--- src/rtl/fp_align_pipe.sv ---
// Two-stage FP adder alignment: stage 1 orders operands and saturates the exponent difference, stage 2 right-shifts the smaller mantissa with G/R/S.
// Latency 2 cycles at full throughput; a stalled output holds stable, and in_ready drops once both stages are occupied.
module fp_align_pipe #(
   parameter  int EXP_W   = 8,
   parameter  int MAN_W   = 24,
   localparam int ALN_W   = MAN_W + 3,
   localparam int SHIFT_W = $clog2(ALN_W + 1)
) (
   input  logic               clk,
   input  logic               rst,
   input  logic               in_valid,
   output logic               in_ready,
   input  logic               sign_a,
   input  logic [EXP_W-1:0]   exp_a,
   input  logic [MAN_W-1:0]   man_a,
   input  logic               sign_b,
   input  logic [EXP_W-1:0]   exp_b,
   input  logic [MAN_W-1:0]   man_b,
   output logic               out_valid,
   input  logic               out_ready,
   output logic [EXP_W-1:0]   out_exp,
   output logic               big_sign,
   output logic [ALN_W-1:0]   big_man,
   output logic               sml_sign,
   output logic [ALN_W-1:0]   sml_man,
   output logic               swapped,
   output logic [SHIFT_W-1:0] shift
);

   logic               s1_valid;
   logic [EXP_W-1:0]   s1_exp;
   logic               s1_big_sign;
   logic [MAN_W-1:0]   s1_big_man;
   logic               s1_sml_sign;
   logic [MAN_W-1:0]   s1_sml_man;
   logic               s1_swapped;
   logic [SHIFT_W-1:0] s1_dsat;

   logic               s2_adv;
   logic               b_big;
   logic [EXP_W:0]     d;
   logic [SHIFT_W-1:0] dsat;
   logic [ALN_W-1:0]   ext;
   logic [ALN_W-1:0]   sh;
   logic [ALN_W-1:0]   lost_mask;
   logic               sticky;
   logic [ALN_W-1:0]   aligned;

   // Output register is the second stage; it frees up whenever it is empty or draining.
   assign s2_adv   = !out_valid || out_ready;
   assign in_ready = !s1_valid || s2_adv;

   always_comb begin
      b_big = (exp_b > exp_a) || ((exp_b == exp_a) && (man_b > man_a));
      if (exp_a >= exp_b)
         d = {1'b0, exp_a} - {1'b0, exp_b};
      else
         d = {1'b0, exp_b} - {1'b0, exp_a};
      dsat = (int'(d) >= ALN_W) ? SHIFT_W'(ALN_W) : SHIFT_W'(d);
   end

   // A saturated shift of ALN_W pushes every bit into the mask, leaving only the sticky bit.
   always_comb begin
      ext       = {s1_sml_man, 3'b000};
      sh        = ext >> s1_dsat;
      lost_mask = ~({ALN_W{1'b1}} << s1_dsat);
      sticky    = |(ext & lost_mask);
      aligned   = {sh[ALN_W-1:1], sh[0] | sticky};
   end

   always_ff @(posedge clk) begin
      if (rst) begin
         s1_valid    <= 1'b0;
         s1_exp      <= '0;
         s1_big_sign <= 1'b0;
         s1_big_man  <= '0;
         s1_sml_sign <= 1'b0;
         s1_sml_man  <= '0;
         s1_swapped  <= 1'b0;
         s1_dsat     <= '0;
      end else if (in_ready) begin
         s1_valid <= in_valid;
         if (in_valid) begin
            s1_swapped  <= b_big;
            s1_dsat     <= dsat;
            s1_exp      <= b_big ? exp_b  : exp_a;
            s1_big_sign <= b_big ? sign_b : sign_a;
            s1_big_man  <= b_big ? man_b  : man_a;
            s1_sml_sign <= b_big ? sign_a : sign_b;
            s1_sml_man  <= b_big ? man_a  : man_b;
         end
      end
   end

   always_ff @(posedge clk) begin
      if (rst) begin
         out_valid <= 1'b0;
         out_exp   <= '0;
         big_sign  <= 1'b0;
         big_man   <= '0;
         sml_sign  <= 1'b0;
         sml_man   <= '0;
         swapped   <= 1'b0;
         shift     <= '0;
      end else if (s2_adv) begin
         out_valid <= s1_valid;
         if (s1_valid) begin
            out_exp  <= s1_exp;
            big_sign <= s1_big_sign;
            big_man  <= {s1_big_man, 3'b000};
            sml_sign <= s1_sml_sign;
            sml_man  <= aligned;
            swapped  <= s1_swapped;
            shift    <= s1_dsat;
         end
      end
   end

endmodule

--- config.mk ---
export PLATFORM = asap7
export DESIGN_NAME = fp_align_pipe
export DESIGN_NICKNAME = d
export VERILOG_FILES = /design/src/rtl/fp_align_pipe.sv
export SDC_FILE = /design/constraint.sdc
export NUM_CORES = 1
export LEC_CHECK = 0
export BUFFER_PORTS_ARGS = -buffer_cell BUFx2_ASAP7_75t_R
export CORE_ASPECT_RATIO = 1.1
export CORE_MARGIN = 1
export CORE_UTILIZATION = 30
export CORNER = TC
export CTS_CLUSTER_SIZE = 40
export DETAILED_ROUTE_END_ITERATION = 16
export SLEW_MARGIN = 40
export SYNTH_ARGS = -nofsm -noshare
export SYNTH_HDL_FRONTEND = slang
export SYNTH_SLANG_ARGS = --single-unit
--- constraint.sdc ---
# times in ps, capacitances in fF
create_clock -name clk -period 1440 [get_ports clk]
set_clock_uncertainty 10 [all_clocks]
set_input_delay 432 -clock clk [delete_from_list [all_inputs] [get_ports clk]]
set_output_delay 432 -clock clk [all_outputs]
set_load 2 [all_outputs]
==> results.sh, run 1 <==
export IMPL_grt_usage_pct=7.68
export IMPL_rsz0062_at_grt="no"
export IMPL_synth_distinct_cells=44
export IMPL_cts_buffers=17
export IMPL_drt_iter0_markers=304
export IMPL_crit_type="primary input to output port"
export IMPL_clockBufferDepth=2
export IMPL_busiest_layer="M2"
export IMPL_syn_to_final_growth_pct=14.7
export IMPL_vdd_ir_drop_max_mv=1.28
export IMPL_fill_cells=2174
export IMPL_grt_max_degree=77
export IMPL_cts_hold_buf=0
export IMPL_nets=1302
export IMPL_rows=82
export IMPL_whs_ps=52.2
export IMPL_status="finished clean"
export IMPL_utilization_pct=34.7
export IMPL_reg2reg_depth=8
export IMPL_via_per_inst=7.66
export IMPL_reg2reg_slack_ps=931
export IMPL_finalMaxSlewViolations=0
export IMPL_gp_congestion=0.585
export IMPL_whs_path_depth=1
export IMPL_multiInputGateArea_um2=82.7
export IMPL_final_cell_area_um2=155
export IMPL_dieArea_um2=539
export IMPL_layout_common_cells="138 x OA211x2, 138 x BUFx2, 137 x INVx1, 131 x DFFHQNx1, 111 x NAND2x1"
export IMPL_ys_seq_elements=133
export IMPL_fp_dieH_um=24.2
export IMPL_post_drt_wl_per_cell_um=2.46
export IMPL_use_m4_pct=2.37
export IMPL_die_w_um=22.2
export IMPL_antennaDiodeCount=0
export IMPL_path_clk_slew_ps=13
export IMPL_syn_inst=1139
export IMPL_antenna_left=0
export IMPL_portBuffers=138
export IMPL_critPathMaxFanout=11
export IMPL_cts_tree="built"
export IMPL_dp_hpwl_um=2640
export IMPL_cts_setup_buffers=0
export IMPL_setup_viol=0
export IMPL_p_per_area_nw_per_um2=2550
export IMPL_end_kind="output port"
export IMPL_grt_pass1_vias=9648
export IMPL_overflow=0
export IMPL_vias=10800
export IMPL_syn_area_um2=135
export IMPL_min_delay_start="sml_man[3]$_SDFFE_PP0P_"
export IMPL_synth_warnings=1
export IMPL_setup_tns_ps=0
export IMPL_fin_crit_sh_pct=69.4
export IMPL_max_slew_worst_pin_slew_ps=178
export IMPL_hp_class="flop to flop"
export IMPL_drc_errors=0
export IMPL_cts_max_level=4
export IMPL_coreArea_um2=446
export IMPL_max_freq_ghz=1.00
export IMPL_cts_resized=0
export IMPL_routed_wl_um=3460
export IMPL_cts_root_buf="BUFx8"
export IMPL_ios=142
export IMPL_clk_latency_ps=80
export IMPL_grt_pass1_wl_um=5220
export IMPL_hold_end="sml_man[3]$_SDFFE_PP0P_"
export IMPL_cts_sinks=133
export IMPL_crit_required_ps=998
export IMPL_synth_async_reset_ratio_pct=0
export IMPL_worstReg2RegEnd="s1_sml_man[22]$_SDFFE_PP0P_"
export IMPL_ff_latch_area_um2=38.8
export IMPL_start_util_pct=30.3
export IMPL_min_period_ps=999
export IMPL_leakagePower_nw=134
export IMPL_ys_seq_area_share_pct=28.7
export IMPL_slew_headroom_pct=44.3
export IMPL_rr_startpoint="s1_valid$_SDFFE_PP0P_"
export IMPL_avgSynthCellArea_um2=0.118
export IMPL_timing_final_hold_violations=0
export IMPL_placed_cell_area_um2=145
export IMPL_drive_gt1_share_pct=42.5
export IMPL_crit_path_start_kind="primary input"
export IMPL_timing_max_cap_violations=0
export IMPL_drt_pass1_iterations=6
export IMPL_arrival_ps=557
export IMPL_grt_m3_usage_pct=14.6
export IMPL_synth_main_ff_cell="DFFHQNx1"
export IMPL_m2_usage_pct=18.4
## worst max path at each step
stage / from / to / slack [ps]
4_1_cts: out_ready / in_ready / 440
2_1_floorplan: out_ready / in_ready / 502
3_3_place_gp: exp_a[0] / s1_sml_man[14]$_SDFFE_PP0P_ / 430
3_5_place_dp: exp_a[0] / s1_sml_man[14]$_SDFFE_PP0P_ / 428
5_1_grt: out_ready / in_ready / 436
6_report: out_ready / in_ready / 441
## flip-flops by register name, summed over array words and instances (netlist names), 5 cells and up
signal	cells
big_man	24
out_exp	8
s1_big_man	24
s1_dsat	5
s1_exp	8
s1_sml_man	24
shift	5
sml_man	27
## logic make-up after synthesis
group                      Yosys count  share of synthesized area [%]
adders and majority gates           12                           1.27
DFF                                133                           28.7
xor gates and xnor gates            21                           2.57
and+or+nand+nor                    347                           23.2
buffers and inverters              230                           9.92
AOI/OAI and AO/OA                  395                           34.3
other                                1                         0.0324
## cell type report
type	count	area share, %
timing repair buffer	161	9.08
clock buffer	23	4.41
tap	164	3.09
clock inverter	9	0.848
tie	3	0.0848
sequential	133	25.1
multi-input combinational	775	53.5
inverter	139	3.95
## report_power, final
| part | switching (W) | internal, W |
|---|---|---|
| clock network | 0.0000561 | 0.000104 |
| logic | 0.0000535 | 0.0000516 |
| registers | 0.00000813 | 0.000122 |
## synth_stat cells (17+ instances only)
master | instances | share of area (%)
DFFHQNx1 | 133 | 29
AND3x1 | 26 | 1.7
AND4x1 | 17 | 1.3
AO22x1 | 18 | 1.8
OR2x2 | 37 | 2.4
NAND2x1 | 111 | 7.2
AND2x2 | 51 | 3.3
AO21x1 | 62 | 4.0
OA21x2 | 62 | 4.7
BUFx2 | 78 | 4.2
INVx1 | 138 | 4.5
AOI21x1 | 49 | 4.2
OA211x2 | 138 | 12
OR3x1 | 71 | 4.6
## worst max-delay path, cell delays in order
cell and delay [ps]:
BUFx2 18, OR3x1 63, BUFx2 41
## metrics by stage
stage	setup WS [ps]	std cells	power (W)
5_1_grt	436	1407	0.000407
4_1_cts	440	1403	0.000396
2_1_floorplan	502	1141	0.000217
3_3_place_gp	430	1361	0.000235
6_report	441	1407	0.000395
3_5_place_dp	428	1371	0.000237
## metal layers
| layer | vias up | routed length (um) | share of wire (%) |
|---|---|---|---|
| M7 | - | 0 | 0 |
| M6 | 0 | 0 | 0 |
| M5 | 0 | 100 | 2.9 |
| M4 | 98 | 249 | 7.2 |
| M3 | 543 | 1640 | 47 |
| M2 | 5936 | 1470 | 42 |
| M1 | 4200 | - | - |
Note: power is estimated with default switching activity, not from simulation.
==> inputs of run 2 (changes only) <==
==> constraint.sdc (replaced) <==
# times in ps, capacitances in fF
create_clock -name clk -period 810 [get_ports clk]
set_clock_uncertainty 10 [all_clocks]
set_input_delay 243 -clock clk [delete_from_list [all_inputs] [get_ports clk]]
set_output_delay 243 -clock clk [all_outputs]
set_load 2 [all_outputs]
==> run 2 against run 1 <==
  * Non-clock buffer count rose by 2
  * Combinational power rose by 78%
  * Sequential share of layout area fell by 0.21 points
  * Final cell count rose by 0.14%
  * Power rose by 88%
  * Worst hold slack got worse by 0.36 ps
  * Register-to-register slack got worse by 570 ps
  * Count of clock-buffer cells in the layout rose by 3
==> results.sh, run 2 (synthesis gave the netlist of run 1 again) <==
export IMPL_clk_latency_ps=85
export IMPL_finalMaxSlewViolations=0
export IMPL_nets=1304
export IMPL_critPathMaxFanout=54
export IMPL_crit_required_ps=860
export IMPL_arrival_ps=672
export IMPL_grt_usage_pct=7.75
export IMPL_whs_ps=51.8
export IMPL_top_register="sml_man"
export IMPL_cts_max_level=4
export IMPL_cts_resized=0
export IMPL_gp_congestion=0.572
export IMPL_fill_cells=2195
export IMPL_syn_to_final_growth_pct=15.6
export IMPL_grt_pass1_wl_um=5270
export IMPL_antenna_left=0
export IMPL_rsz0062_at_grt="no"
export IMPL_timing_final_hold_violations=0
export IMPL_largest_reg_flops=27
export IMPL_leakagePower_nw=136
export IMPL_status="finished clean"
export IMPL_dieArea_um2=539
export IMPL_drive_gt1_share_pct=42.6
export IMPL_max_slew_worst_pin_slew_ps=188
export IMPL_die_w_um=22.2
export IMPL_cts_buffers=17
export IMPL_layout_common_cells="138 x OA211x2, 138 x BUFx2, 137 x INVx1, 131 x DFFHQNx1, 111 x NAND2x1"
export IMPL_drt_pass1_iterations=4
export IMPL_vias=10800
export IMPL_coreArea_um2=446
export IMPL_slew_headroom_pct=41.3
export IMPL_post_drt_wl_per_cell_um=2.46
export IMPL_fp_dieH_um=24.2
export IMPL_cts_hold_buf=0
export IMPL_crit_path_start_kind="primary input"
export IMPL_dp_hpwl_um=2650
export IMPL_cts_sinks=133
export IMPL_drt_iter0_markers=272
export IMPL_max_freq_ghz=1.61
export IMPL_via_per_inst=7.66
export IMPL_antennaDiodeCount=0
export IMPL_fin_crit_sh_pct=76.8
export IMPL_end_kind="flop"
export IMPL_clockBufferDepth=2
export IMPL_crit_type="primary input to flop"
export IMPL_timing_max_cap_violations=0
export IMPL_hp_class="flop to flop"
export IMPL_start_util_pct=30.3
export IMPL_rows=82
export IMPL_drc_errors=0
export IMPL_ios=142
export IMPL_cts_root_buf="BUFx8"
export IMPL_vdd_ir_drop_max_mv=1.90
export IMPL_grt_pass1_vias=9641
export IMPL_p_per_area_nw_per_um2=4750
export IMPL_portBuffers=138
export IMPL_cts_setup_buffers=0
export IMPL_routed_wl_um=3460
export IMPL_grt_max_degree=60
export IMPL_path_clk_slew_ps=12
export IMPL_setup_tns_ps=0
export IMPL_overflow=0
export IMPL_cts_tree="built"
export IMPL_setup_viol=0
export IMPL_min_period_ps=622
## run 2: changes by cell type in the layout (fill, tap and decap cells not counted)
cell / before / now
BUFx12: 1 / 5
BUFx6f: 0 / 4
BUFx24: 2 / 5
BUFx4f: 5 / 2
BUFx12f: 2 / 0
INVx3: 3 / 1
BUFx10: 4 / 5
BUFx16f: 21 / 20
BUFx3: 10 / 9
CKINVDCx5p33: 2 / 1
## run 2: per-stage QoR
| stage | worst slack [ps] | std cells | power [W] | utilization [%] | cell area [um2] |
|---|---|---|---|---|---|
| floorplan | 216 | 1141 | 0.000385 | - | 135 |
| global placement | 128 | 1363 | 0.000418 | 32.2 | 144 |
| detailed placement | 121 | 1373 | 0.000422 | 32.7 | 146 |
| CTS | 190 | 1405 | 0.000743 | 34.8 | 155 |
| global route | 177 | 1409 | 0.000762 | 35.0 | 156 |
| finish | 188 | 1409 | 0.000742 | 35.0 | 156 |
## run 2: worst paths after layout
check	startpoint	end	slack (ps)	cells past startpoint
max	exp_a[0]	s1_sml_man[23]$_SDFFE_PP0P_	188	11
min	sml_man[6]$_SDFFE_PP0P_	sml_man[6]$_SDFFE_PP0P_	52	1
max reg2reg	s1_valid$_SDFFE_PP0P_	s1_sml_man[21]$_SDFFE_PP0P_	361	6
min reg2reg	sml_man[6]$_SDFFE_PP0P_	sml_man[6]$_SDFFE_PP0P_	52	1
## run 2: power breakdown
part,internal [W],switching [W]
combinational,0.0000922,0.0000950
clock,0.000223,0.0000995
sequential,0.000217,0.0000149
## run 2: critical path: stages
cell and delay, ps:
BUFx2 21, INVx1 19, NAND2x1 17, FAx1 45, INVx1 16, AO221x1 43, NAND3x1 35, AND3x2 63
BUFx3 65, OR3x1 33, OA211x2 26
## run 2: area by class of cell
| class | instances | area, um2 | share of cell area, % |
|---|---|---|---|
| Clock buffer | 26 | 8.22 | 5.27 |
| Clock inverter | 6 | 0.846 | 0.542 |
| Inverter | 139 | 6.11 | 3.92 |
| Multi-Input combinational cell | 775 | 82.7 | 53.0 |
| Timing Repair Buffer | 163 | 14.4 | 9.23 |
| Tie cell | 3 | 0.131 | 0.0841 |
| Tap cell | 164 | 4.78 | 3.06 |
| Sequential cell | 133 | 38.8 | 24.9 |
## run 2: metal layers
| layer | wire length (um) | global-route usage [%] | part of all wire (%) |
|---|---|---|---|
| M2 | 1410 | 18.1 | 41 |
| M3 | 1680 | 15.2 | 49 |
| M4 | 275 | 2.54 | 7.9 |
| M5 | 94 | 1.90 | 2.7 |
| M6 | 0 | 0 | 0 |
| M7 | 0 | 0 | 0 |
==> inputs of run 3 (changes only) <==
==> constraint.sdc (replaced) <==
# times in ps, capacitances in fF
create_clock -name clk -period 620 [get_ports clk]
set_clock_uncertainty 10 [all_clocks]
set_input_delay 186 -clock clk [delete_from_list [all_inputs] [get_ports clk]]
set_output_delay 186 -clock clk [all_outputs]
set_load 2 [all_outputs]
==> run 3 against run 2 <==
  * Core utilization decreased by 0.43 points
  * Sequential share of layout area grew 0.30 points
  * Worst hold slack gained 0.47 ps
  * Final cell count shrank 0.28%
  * Register-to-register slack worse by 180 ps
  * Non-clock buffer count down 4
  * Sequential cell count unchanged
  * Clock power increased by 26%
  * Global-route usage is essentially flat
  * Critical path type unchanged
  * Largest cell class unchanged
==> results.sh, run 3 (synthesis gave the netlist of run 1 again) <==
export IMPL_path_clk_slew_ps=13
export IMPL_cts_hold_buf=0
export IMPL_grt_max_degree=66
export IMPL_ios=142
export IMPL_placed_cell_area_um2=145
export IMPL_cts_max_level=4
export IMPL_crit_path_start_kind="primary input"
export IMPL_syn_to_final_growth_pct=14.2
export IMPL_cts_setup_buffers=0
export IMPL_grt_pass1_vias=9676
export IMPL_layout_common_cells="139 x BUFx2, 138 x OA211x2, 137 x INVx1, 132 x DFFHQNx1, 111 x NAND2x1"
export IMPL_vias=10800
export IMPL_clk_latency_ps=80
export IMPL_wl_m4_um=262
export IMPL_hp_class="flop to flop"
export IMPL_fin_crit_sh_pct=87.0
export IMPL_portBuffers=138
export IMPL_cts_sinks=133
export IMPL_nets=1300
export IMPL_path_cells="BUFx2, INVx1, NAND2x1, FAx1, INVx1, AO221x1, NAND3x1, AND3x2, BUFx6f, NOR2x1, BUFx6f, OA211x2"
export IMPL_end_kind="flop"
export IMPL_overflow=0
export IMPL_drc_errors=0
export IMPL_grt_usage_pct=7.77
export IMPL_timing_max_cap_violations=0
export IMPL_vdd_ir_drop_max_mv=2.67
export IMPL_drt_m2_wl_um=1450
export IMPL_antennaDiodeCount=0
export IMPL_crit_type="primary input to flop"
export IMPL_largest_reg_flops=27
export IMPL_clockBufferDepth=2
export IMPL_drt_iter0_markers=218
export IMPL_drt_pass1_iterations=4
export IMPL_max_freq_ghz=1.85
export IMPL_min_period_ps=539
export IMPL_die_w_um=22.2
export IMPL_cp_startpoint="exp_a[0]"
export IMPL_final_cell_area_um2=154
export IMPL_highest_layer="M5"
export IMPL_crit_required_ps=675
export IMPL_gp_congestion=0.587
export IMPL_rsz0062_at_grt="no"
export IMPL_arrival_ps=594
export IMPL_via_per_inst=7.69
export IMPL_drive_gt1_share_pct=42.3
export IMPL_cts_resized=0
export IMPL_cts_buffers=17
export IMPL_rr_startpoint="s1_dsat[0]$_SDFFE_PP0P_"
export IMPL_slowest_stage="AND3x2"
export IMPL_dr_wl_m3_um=1660
export IMPL_dieArea_um2=539
export IMPL_setup_viol=0
export IMPL_final_common_cell="BUFx2"
export IMPL_rows=82
export IMPL_fp_dieH_um=24.2
export IMPL_fill_cells=2146
export IMPL_cts_tree="built"
export IMPL_antenna_left=0
export IMPL_timing_final_hold_violations=0
export IMPL_leakagePower_nw=133
export IMPL_top_register="sml_man"
export IMPL_dp_hpwl_um=2620
export IMPL_cts_root_buf="BUFx8"
export IMPL_grt_pass1_wl_um=5290
export IMPL_critPathMaxFanout=51
export IMPL_finalMaxSlewViolations=0
export IMPL_start_util_pct=30.3
export IMPL_coreArea_um2=446
export IMPL_max_slew_worst_pin_slew_ps=183
export IMPL_setup_tns_ps=0
export IMPL_post_drt_wl_per_cell_um=2.46
export IMPL_routed_wl_um=3460
export IMPL_p_per_area_nw_per_um2=6160
export IMPL_slew_headroom_pct=42.9
export IMPL_min_delay_start="sml_man[3]$_SDFFE_PP0P_"
export IMPL_status="finished clean"
export IMPL_max_stage_delay_ps=58
## run 3: cell count changes in the layout (fill, tap and decap cells not counted), moves of 2 or more
cell     delta
BUFx12      -5
BUFx16f     -3
BUFx4f      -2
BUFx6f      +4
## run 3: cell type report
cell class	count	area (um2)	share of cell area, %
Inverter	139	6.11	3.96
Timing Repair Buffer	159	12.9	8.36
Multi-Input combinational cell	775	82.7	53.7
Tap cell	164	4.78	3.10
Tie cell	3	0.131	0.0851
Sequential cell	133	38.8	25.2
Clock buffer	25	7.74	5.02
Clock inverter	7	0.962	0.624
## run 3: per-layer routing
metal	vias to the layer above	GRT usage [%]
M6	0	0
M3	550	15.0
M5	0	2.07
M1	4197	-
M2	5976	18.6
M4	87	2.31
M7	-	0
## run 3: through the flow
step	util [%]	power (W)	cells	hold WS, ps	worst slack, ps
after floorplan	-	0.000504	1141	46.4	83.5
after global placement	32.5	0.000548	1371	54.5	30.6
after detailed placement	32.6	0.000549	1373	54.3	24.7
after CTS	34.6	0.000954	1405	54.5	101
after global routing	34.6	0.000975	1405	57.2	75.7
final	34.6	0.000950	1405	52.3	80.7
## run 3: report_power, final
part	total [W]	switching (W)	internal, W
logic	0.000244	0.000126	0.000117
clock network	0.000407	0.000131	0.000275
registers	0.000299	0.0000165	0.000283
## run 3: worst max-delay path, delay by kind of cell
kind	cells	cell delay (ps)
compound gates	2	89
buf+inv	5	126
simple gates	4	117
fa+ha+maj	1	46
## run 3: final timing paths
check | end | slack, ps | cells after the start
min | sml_man[3]$_SDFFE_PP0P_ | 52 | 1
max | s1_sml_man[19]$_SDFFE_PP0P_ | 81 | 12
max reg2reg | sml_man[14]$_SDFFE_PP0P_ | 185 | 9
min reg2reg | sml_man[3]$_SDFFE_PP0P_ | 52 | 1
